### src/rtl/reorder_buffer.sv
// reorder_buffer: in-order commit buffer with write-back, CDB broadcast and mispredict flush
// Optional feature macro: ROB_LSB_WB_EN adds the lsb_* write-back port.
// Ports: clk_in/rst_n_in clock and async active-low reset; rdy_in global stall;
//   issue_* allocate the entry at alloc_rob_id; full registered back-pressure;
//   rs_* (and lsb_*) write-back; query_* combinational operand lookup;
//   cdb_* registered commit broadcast; clear/clear_pc registered flush pulse and target.
module reorder_buffer #(
  parameter int ROB_CAP       = 16,
  parameter int ROB_INDEX_BIT = 4,
  parameter int FULL_MARGIN   = 2
) (
  input  logic                     clk_in,
  input  logic                     rst_n_in,
  input  logic                     rdy_in,
  input  logic                     issue_req,
  input  logic                     issue_kind,
  input  logic [4:0]               issue_rd,
  input  logic                     issue_pred_taken,
  input  logic [31:0]              issue_alt_pc,
  output logic [ROB_INDEX_BIT-1:0] alloc_rob_id,
  output logic                     full,
  input  logic                     rs_ready,
  input  logic [ROB_INDEX_BIT-1:0] rs_rob_id,
  input  logic [31:0]              rs_result,
`ifdef ROB_LSB_WB_EN
  input  logic                     lsb_ready,
  input  logic [ROB_INDEX_BIT-1:0] lsb_rob_id,
  input  logic [31:0]              lsb_result,
`endif
  input  logic [ROB_INDEX_BIT-1:0] query_id1,
  input  logic [ROB_INDEX_BIT-1:0] query_id2,
  output logic                     query_ready1,
  output logic                     query_ready2,
  output logic [31:0]              query_val1,
  output logic [31:0]              query_val2,
  output logic                     cdb_req,
  output logic [31:0]              cdb_val,
  output logic [ROB_INDEX_BIT-1:0] cdb_rob_id,
  output logic [4:0]               cdb_rd,
  output logic                     clear,
  output logic [31:0]              clear_pc
);
  localparam int CW = ROB_INDEX_BIT + 1;
  logic [ROB_CAP-1:0] busy_q, busy_d, ready_q, ready_d, kind_q, kind_d, pred_q, pred_d;
  logic [4:0] rd_q [ROB_CAP];
  logic [4:0] rd_d [ROB_CAP];
  logic [31:0] val_q [ROB_CAP];
  logic [31:0] val_d [ROB_CAP];
  logic [31:0] alt_q [ROB_CAP];
  logic [31:0] alt_d [ROB_CAP];
  logic [ROB_INDEX_BIT-1:0] head_q, head_d, tail_q, tail_d, cdb_rob_id_q, cdb_rob_id_d;
  logic [CW-1:0] count_q, count_d;
  logic full_q, full_d, cdb_req_q, cdb_req_d, clear_q, clear_d;
  logic [31:0] cdb_val_q, cdb_val_d, clear_pc_q, clear_pc_d;
  logic [4:0] cdb_rd_q, cdb_rd_d;
  logic commit, mispredict, do_issue, rs_wb, lsb_wb;
  logic [ROB_INDEX_BIT-1:0] lsb_id;
  logic [31:0] lsb_val;
  // commit looks only at registered ready, so a same-edge write-back waits one cycle
  assign commit     = busy_q[head_q] & ready_q[head_q];
  assign mispredict = commit & kind_q[head_q] & (val_q[head_q][0] != pred_q[head_q]);
  assign do_issue   = issue_req & ~clear_q & ~mispredict;
  assign rs_wb      = rs_ready & ~clear_q & busy_q[rs_rob_id];
`ifdef ROB_LSB_WB_EN
  assign lsb_wb  = lsb_ready & ~clear_q & busy_q[lsb_rob_id];
  assign lsb_id  = lsb_rob_id;
  assign lsb_val = lsb_result;
`else
  assign lsb_wb  = 1'b0;
  assign lsb_id  = '0;
  assign lsb_val = '0;
`endif
  always_comb begin
    busy_d  = busy_q;
    ready_d = ready_q;
    kind_d  = kind_q;
    pred_d  = pred_q;
    rd_d    = rd_q;
    val_d   = val_q;
    alt_d   = alt_q;
    head_d  = head_q;
    tail_d  = tail_q;
    // lsb first so rs overrides it on a same-entry collision
    if (lsb_wb) begin
      val_d[lsb_id]   = lsb_val;
      ready_d[lsb_id] = 1'b1;
    end
    if (rs_wb) begin
      val_d[rs_rob_id]   = rs_result;
      ready_d[rs_rob_id] = 1'b1;
    end
    if (commit) begin
      busy_d[head_q] = 1'b0;
      head_d         = head_q + ROB_INDEX_BIT'(1);
    end
    if (do_issue) begin
      busy_d[tail_q]  = 1'b1;
      ready_d[tail_q] = 1'b0;
      kind_d[tail_q]  = issue_kind;
      pred_d[tail_q]  = issue_pred_taken;
      rd_d[tail_q]    = issue_rd;
      alt_d[tail_q]   = issue_alt_pc;
      tail_d          = tail_q + ROB_INDEX_BIT'(1);
    end
    if (mispredict) begin
      busy_d = '0;
      head_d = '0;
      tail_d = '0;
    end
    count_d      = mispredict ? '0 : count_q + CW'(do_issue) - CW'(commit);
    full_d       = count_d >= CW'(ROB_CAP - FULL_MARGIN);
    cdb_req_d    = commit & ~kind_q[head_q];
    cdb_val_d    = cdb_req_d ? val_q[head_q] : cdb_val_q;
    cdb_rob_id_d = cdb_req_d ? head_q : cdb_rob_id_q;
    cdb_rd_d     = cdb_req_d ? rd_q[head_q] : cdb_rd_q;
    clear_d      = mispredict;
    clear_pc_d   = mispredict ? alt_q[head_q] : clear_pc_q;
  end
  always_ff @(posedge clk_in or negedge rst_n_in) begin
    if (!rst_n_in) begin
      busy_q       <= '0;
      ready_q      <= '0;
      kind_q       <= '0;
      pred_q       <= '0;
      for (int i = 0; i < ROB_CAP; i++) begin
        rd_q[i]  <= '0;
        val_q[i] <= '0;
        alt_q[i] <= '0;
      end
      head_q       <= '0;
      tail_q       <= '0;
      count_q      <= '0;
      full_q       <= 1'b0;
      cdb_req_q    <= 1'b0;
      cdb_val_q    <= '0;
      cdb_rob_id_q <= '0;
      cdb_rd_q     <= '0;
      clear_q      <= 1'b0;
      clear_pc_q   <= '0;
    end else if (rdy_in) begin
      busy_q       <= busy_d;
      ready_q      <= ready_d;
      kind_q       <= kind_d;
      pred_q       <= pred_d;
      rd_q         <= rd_d;
      val_q        <= val_d;
      alt_q        <= alt_d;
      head_q       <= head_d;
      tail_q       <= tail_d;
      count_q      <= count_d;
      full_q       <= full_d;
      cdb_req_q    <= cdb_req_d;
      cdb_val_q    <= cdb_val_d;
      cdb_rob_id_q <= cdb_rob_id_d;
      cdb_rd_q     <= cdb_rd_d;
      clear_q      <= clear_d;
      clear_pc_q   <= clear_pc_d;
    end else begin
      cdb_req_q    <= 1'b0;
      clear_q      <= 1'b0;
    end
  end
  assign alloc_rob_id = tail_q;
  assign full         = full_q;
  assign query_ready1 = busy_q[query_id1] & ready_q[query_id1];
  assign query_ready2 = busy_q[query_id2] & ready_q[query_id2];
  assign query_val1   = val_q[query_id1];
  assign query_val2   = val_q[query_id2];
  assign cdb_req      = cdb_req_q;
  assign cdb_val      = cdb_val_q;
  assign cdb_rob_id   = cdb_rob_id_q;
  assign cdb_rd       = cdb_rd_q;
  assign clear        = clear_q;
  assign clear_pc     = clear_pc_q;
endmodule

### config.mk
export PLATFORM = asap7
export DESIGN_NAME = reorder_buffer
export DESIGN_NICKNAME = d
export VERILOG_FILES = /design/src/rtl/reorder_buffer.sv
export SDC_FILE = /design/constraint.sdc
export NUM_CORES = 2
export LEC_CHECK = 0
export BUFFER_PORTS_ARGS = -buffer_cell BUFx4_ASAP7_75t_R
export CAP_MARGIN = 20
export CELL_PAD_IN_SITES_DETAIL_PLACEMENT = 0
export CELL_PAD_IN_SITES_GLOBAL_PLACEMENT = 2
export CORE_UTILIZATION = 46
export CORNER = WC
export DETAILED_ROUTE_END_ITERATION = 16
export PLACE_DENSITY_LB_ADDON = 0.1
export SYNTH_ARGS = -nofsm -noshare
export SYNTH_HDL_FRONTEND = slang
export SYNTH_SLANG_ARGS = --single-unit
### constraint.sdc
# times in ps, capacitances in fF
create_clock -name clk_in -period 1510 [get_ports clk_in]
set_input_delay 302 -clock clk_in [delete_from_list [all_inputs] [get_ports clk_in]]
set_output_delay 302 -clock clk_in [all_outputs]
set_load 2 [all_outputs]
Word-level counts from Yosys, hierarchy flattened

Index checks and enable logic that the tools add are counted.

Add/subtract/negate cells: 4
Magnitude comparators: 16
Equality and inequality tests: 1
Mux-type cells: 63
Bitwise logic cells: 24
Reductions and logical operators: 13

Operators by type and width:

| kind                                                              | count |
|---|---|
| bitwise mux 512 bit                                               | 2 |
| binary-select mux 32 bit (select 4 bit)                           | 4 |
| two-way mux 512 bit                                               | 1 |
| two-way mux 32 bit                                                | 10 |
| demux 32 bit (select 4 bit)                                       | 2 |
| bitwise mux 80 bit                                                | 1 |
| two-way mux 16 bit                                                | 5 |
| binary-select mux 1 bit (select 4 bit)                            | 9 |
| bitwise AND 16 bit                                                | 2 |
| bitwise mux 16 bit                                                | 2 |
| inverter 16 bit                                                   | 2 |
| bitwise OR 16 bit                                                 | 2 |
| greater-or-equal comparator 5 bit, second input constant          | 5 |
| < comparator 4 x 5 -> 1 bit, second input constant                | 5 |
| inverter 4 -> 5 bit                                               | 5 |
| binary-select mux 5 bit (select 4 bit)                            | 1 |
| demux 5 bit (select 4 bit)                                        | 1 |
| two-way mux 5 bit                                                 | 4 |
| two-way mux 4 bit                                                 | 4 |
| two-way mux 1 bit                                                 | 14 |
| demux 1 bit (select 4 bit)                                        | 3 |
| greater-or-equal comparator 4 x 1 -> 1 bit, second input constant | 3 |
| AND reduction 2 bit                                               | 6 |
| bitwise AND 1 bit                                                 | 10 |
| 9 further kinds                                                   | 18 |

Register bits after elaboration: 1257
Input port bits: 88
Output and inout port bits: 146

Logic depth before layout (Yosys ltp)

Depth in word-level cells: 12
Mapped depth: 17

Worst setup path after synthesis

OpenSTA, ideal clock, no wires.

Path type: input to output
From: input port query_id2[1]
To: output port query_val2[16]
Arrival: 632.1 ps
Data required time: 1208.0 ps
Slack: 575.9 ps
Stages: 8
Path through: BUFx2 > BUFx2 > BUFx2 > NAND2x1 > OA211x2 > OR3x1 > OA21x2 > AO21x1

Longest elaborated chain between the ends: 4

Ends and longest elaborated chain:

| item                                                   | line | RTL |
|---|---|---|
| from (decl)                                            | 31   | `input logic [ROB_INDEX_BIT-1:0] query_id2,` |
| inverter 4 -> 5 bit (not written as such)              | 168  | `assign query_val2 = val_q[query_id2];` |
| binary-select mux 32 bit (select 4 bit)                | 168  |  |
| two-way mux 32 bit (not written as such) (2 in series) | 168  |  |
| to (decl)                                              | 35   | `output logic [31:0] query_val2,` |

Every way passes these cells. The select of a mux whose other input is x is not followed.

Worst setup path after layout

From: input port query_id1[0]
To: output port query_val1[16]

Longest elaborated chain between the ends: 4

Ends and longest elaborated chain:

| item                                                   | line | RTL |
|---|---|---|
| from (decl)                                            | 30   | `input logic [ROB_INDEX_BIT-1:0] query_id1,` |
| inverter 4 -> 5 bit (not written as such)              | 167  | `assign query_val1 = val_q[query_id1];` |
| binary-select mux 32 bit (select 4 bit)                | 167  |  |
| two-way mux 32 bit (not written as such) (2 in series) | 167  |  |
| to (decl)                                              | 34   | `output logic [31:0] query_val1,` |

Every way passes these cells. The select of a mux whose other input is x is not followed.

==> impl_metrics.py <==
metrics = {
    "cts": {
        "post_cts.resized_instances": 0,
        "numCtsBuffers": 79,
        "clk_path_buf_depth": 3,
        "h-tree-depth": 3,
        "cts.sinks": 1257,
        "postCtsSetupBuffers": 0,
        "cts_hold_buf": 0,
        "path_clk_slew_ps": 22,
        "cts_root_buffer": "BUFx16f",
        "cts_tree": "built",
        "insertion_delay_ps": 142,
    },
    "power_and_ir_drop": {
        "peakVddDrop_uv": 1850,
        "p_leak_uw": 11.6,
        "finalPower_uw": 3960,
        "p_sw_uw": 1440,
        "switching_share_pct": 36.5,
        "p_int_uw": 2510,
        "combPwrFrac_pct": 46.1,
        "p_per_area_mw_per_mm2": 3230,
        "seq_power_share_pct": 34.5,
        "clock_power_share_pct": 19.4,
    },
    "global_route": {
        "use_m3_pct": 33.6,
        "grt-ovfl-total": 0,
        "grt_pass1_vias": 76100,
        "track_usage_pct": 15.7,
        "grt_use_m2_pct": 37.2,
        "grt_pass1_wl_mm": 50.9,
        "busiest_layer": "M2",
        "m4_usage_pct": 3.52,
        "grt_max_degree": 98,
    },
    "worst_setup_path": {
        "worst-r2r-setup-slack_ps": 327,
        "worstSetupPathType": "input pin to primary output",
        "required_ps": 1208,
        "critPathLaunchType": "input pin",
        "end_kind": "primary output",
        "rr_endpoint": "alt_q[425]$_DFFE_PN0P_",
        "crit-reg2reg-launch": "head_q[0]$_DFFE_PN0P_",
        "crit_fanout": 70,
        "crit_start": "query_id1[0]",
        "reg2reg_depth": 11,
        "cp-endpoint": "query_val1[16]",
        "cp.arrival_ps": 918,
    },
    "floorplan": {
        "die_y_um": 51.8,
        "core.rowCount": 183,
        "io_pins": 234,
        "start_util_pct": 46.4,
        "dieWidth_um": 51.8,
        "dieArea_mm2": 0.00268,
        "core_area_mm2": 0.00245,
    },
    "logic_synthesis": {
        "ys_seq_area_share_pct": 41.8,
        "synth.distinct_cells": 38,
        "ys_warn_count": 1,
        "avgSynthCellArea_um2": 0.130,
        "ys_seq_elements": 1257,
        "syn_area_mm2": 0.00114,
        "synth_ff_type": "DFFASRHQNx1",
        "postSynthCellCount": 8736,
        "synthArstFlopShare_pct": 100,
    },
    "flow_run": {
        "cap_violations": 0,
    },
    "sta": {
        "fin_skew_ps": 16.1,
        "min_period_over_period_pct": 80.8,
        "fin_tns_setup_ps": 0,
        "finalHoldViolations": 0,
        "setup_viol": 0,
        "rsz0062_at_grt": "no",
        "layout_min_cycle_time_ps": 1220,
        "drv_slew": 0,
        "fmax_ghz": 0.820,
        "worst_slew_pin_slew_ps": 295,
        "slew_headroom_pct": 7.66,
    },
    "worst_hold_path": {
        "min_path_type": "flop to flop",
    },
    "final_layout": {
        "multi_input_area_um2": 559,
        "seq_area_um2": 477,
        "diodes": 0,
        "area_growth_pct": 7.78,
        "fill_cells": 13100,
        "nets": 9693,
        "layout-drive-gt1-share_pct": 23.2,
    },
    "drt": {
        "first_iter_violations": 2457,
        "wire_per_inst_um": 3.60,
        "wl_mm": 36.4,
        "ant_nets": 0,
        "vias": 91200,
        "drtPass1Iterations": 7,
        "vias_per_cell": 9.01,
        "drt_drc_violations_left": 0,
    },
    "placed_design": {
        "portBuffers": 233,
        "dp_hpwl_mm": 21.2,
        "routabilityCongestion": 0.572,
    },
    "run_status": {
        "status": "finished clean",
    },
}
## critical path: stages
cell and delay [ps]:
BUFx12f 24, BUFx6f 82, BUFx5 127, NAND2x1 27, OA211x2 64, OR3x1 45, OA211x2 53, AO21x1 49
BUFx4 51
## metrics by stage
step	utilization, %	instance area (µm²)	hold WS [ps]	setup WS [ps]	cells
after detailed placement	48.2	1180	92.3	310	9979
final	50.0	1230	92.6	290	10100
after CTS	50.0	1230	92.4	309	10100
after floorplan	-	1190	86.4	576	9992
after global routing	50.0	1230	96.6	284	10100
after global placement	48.2	1180	91.3	319	9979
## area by class of cell
class / count / area share [%]
tap: 458 / 1.09
clock inverter: 22 / 0.266
sequential: 1257 / 38.8
tie: 1257 / 4.48
clock buffer: 121 / 3.25
inverter: 820 / 2.96
timing repair buffer: 426 / 3.60
multi-input combinational: 5763 / 45.5
## worst min-delay path by stage
| stage | slack (ps) | cells after the start | to | start |
|---|---|---|---|---|
| 3_5_place_dp | 92 | 1 | ready_q[3]$_DFFE_PN0P_ | ready_q[3]$_DFFE_PN0P_ |
| 2_1_floorplan | 86 | 1 | ready_q[10]$_DFFE_PN0P_ | ready_q[10]$_DFFE_PN0P_ |
| 4_1_cts | 92 | 1 | ready_q[3]$_DFFE_PN0P_ | ready_q[3]$_DFFE_PN0P_ |
| 6_report | 93 | 1 | ready_q[3]$_DFFE_PN0P_ | ready_q[3]$_DFFE_PN0P_ |
| 5_1_grt | 97 | 1 | ready_q[3]$_DFFE_PN0P_ | ready_q[3]$_DFFE_PN0P_ |
| 3_3_place_gp | 91 | 1 | ready_q[3]$_DFFE_PN0P_ | ready_q[3]$_DFFE_PN0P_ |
## cells by family after synthesis
logic type      count (synthesis)  synth area share [%]
simple gates                 2490                  19.4
other cells                     1               0.00384
buf+inv                      1715                  9.08
flops                        1257                  41.8
fa+ha+maj                       1                0.0179
xor+xnor                        5                0.0704
compound gates               3267                  29.6
## cells in the mapped netlist, types with 2 or more instances
cell / instances / area share [%]
AND2x2: 22 / 0.17
AND2x4: 2 / 0.026
AND3x1: 316 / 2.4
AND4x1: 137 / 1.2
AO21x1: 1277 / 9.8
AO21x2: 24 / 0.22
AO221x1: 8 / 0.10
AO22x1: 3 / 0.035
AO32x1: 7 / 0.072
AOI21x1: 346 / 3.5
AOI22x1: 3 / 0.038
BUFx12f: 3 / 0.069
BUFx2: 819 / 5.2
BUFx3: 59 / 0.45
BUFx4f: 6 / 0.061
BUFx6f: 8 / 0.10
DFFASRHQNx1: 1257 / 42
INVx1: 820 / 3.1
NAND2x1: 1227 / 9.4
NAND2x2: 4 / 0.051
NAND3x1: 3 / 0.042
NOR2x1: 292 / 2.2
OA211x2: 1062 / 11
OA21x2: 486 / 4.4
OA33x2: 8 / 0.10
OAI21x1: 40 / 0.41
OR2x2: 45 / 0.35
OR3x1: 428 / 3.3
OR4x1: 4 / 0.036
OR5x1: 9 / 0.092
XNOR2x2: 4 / 0.056
## layout by cell type, fill, tap and decap left out, types with 9 or more instances in the layout
cell / instances
OR2x2: 45
BUFx4: 227
OA211x2: 1062
OA21x2: 486
OAI21x1: 40
TIEHIx1: 1257
DFFASRHQNx1: 1257
BUFx24: 71
OR3x1: 428
BUFx5: 58
INVx4: 12
INVx1: 805
AND4x1: 137
NOR2x1: 292
BUFx3: 42
INVx3: 15
BUFx6f: 34
AO21x1: 1277
AND2x2: 22
BUFx10: 9
BUFx16f: 9
OR5x1: 9
BUFx2: 74
BUFx8: 18
NAND2x1: 1227
AO21x2: 24
AND3x1: 316
AOI21x1: 346
## state kept, by name, indices dropped and copies added, names as in the netlist, 16 cells and up
name / count
alt_q: 512
val_q: 512
rd_q: 80
cdb_val: 32
clear_pc: 32
busy_q: 16
kind_q: 16
pred_q: 16
ready_q: 16
## per-layer routing
layer	up-vias	wire length, µm	part of all wire [%]
M4	473	4110	11
M5	14	817	2.2
M2	53400	13000	36
M3	6831	18400	51
M6	4	15	0.041
M1	30500	-	-
M7	-	5	0.014
## power by group through the flow
stage	logic (µW)	registers [µW]	clock network (µW)
5_1_grt	1900	1380	797
4_1_cts	1810	1370	773
2_1_floorplan	1540	1350	0
6_report	1830	1370	770
3_3_place_gp	1790	1380	0
3_5_place_dp	1800	1380	0
(Power assumes the default switching activity.)
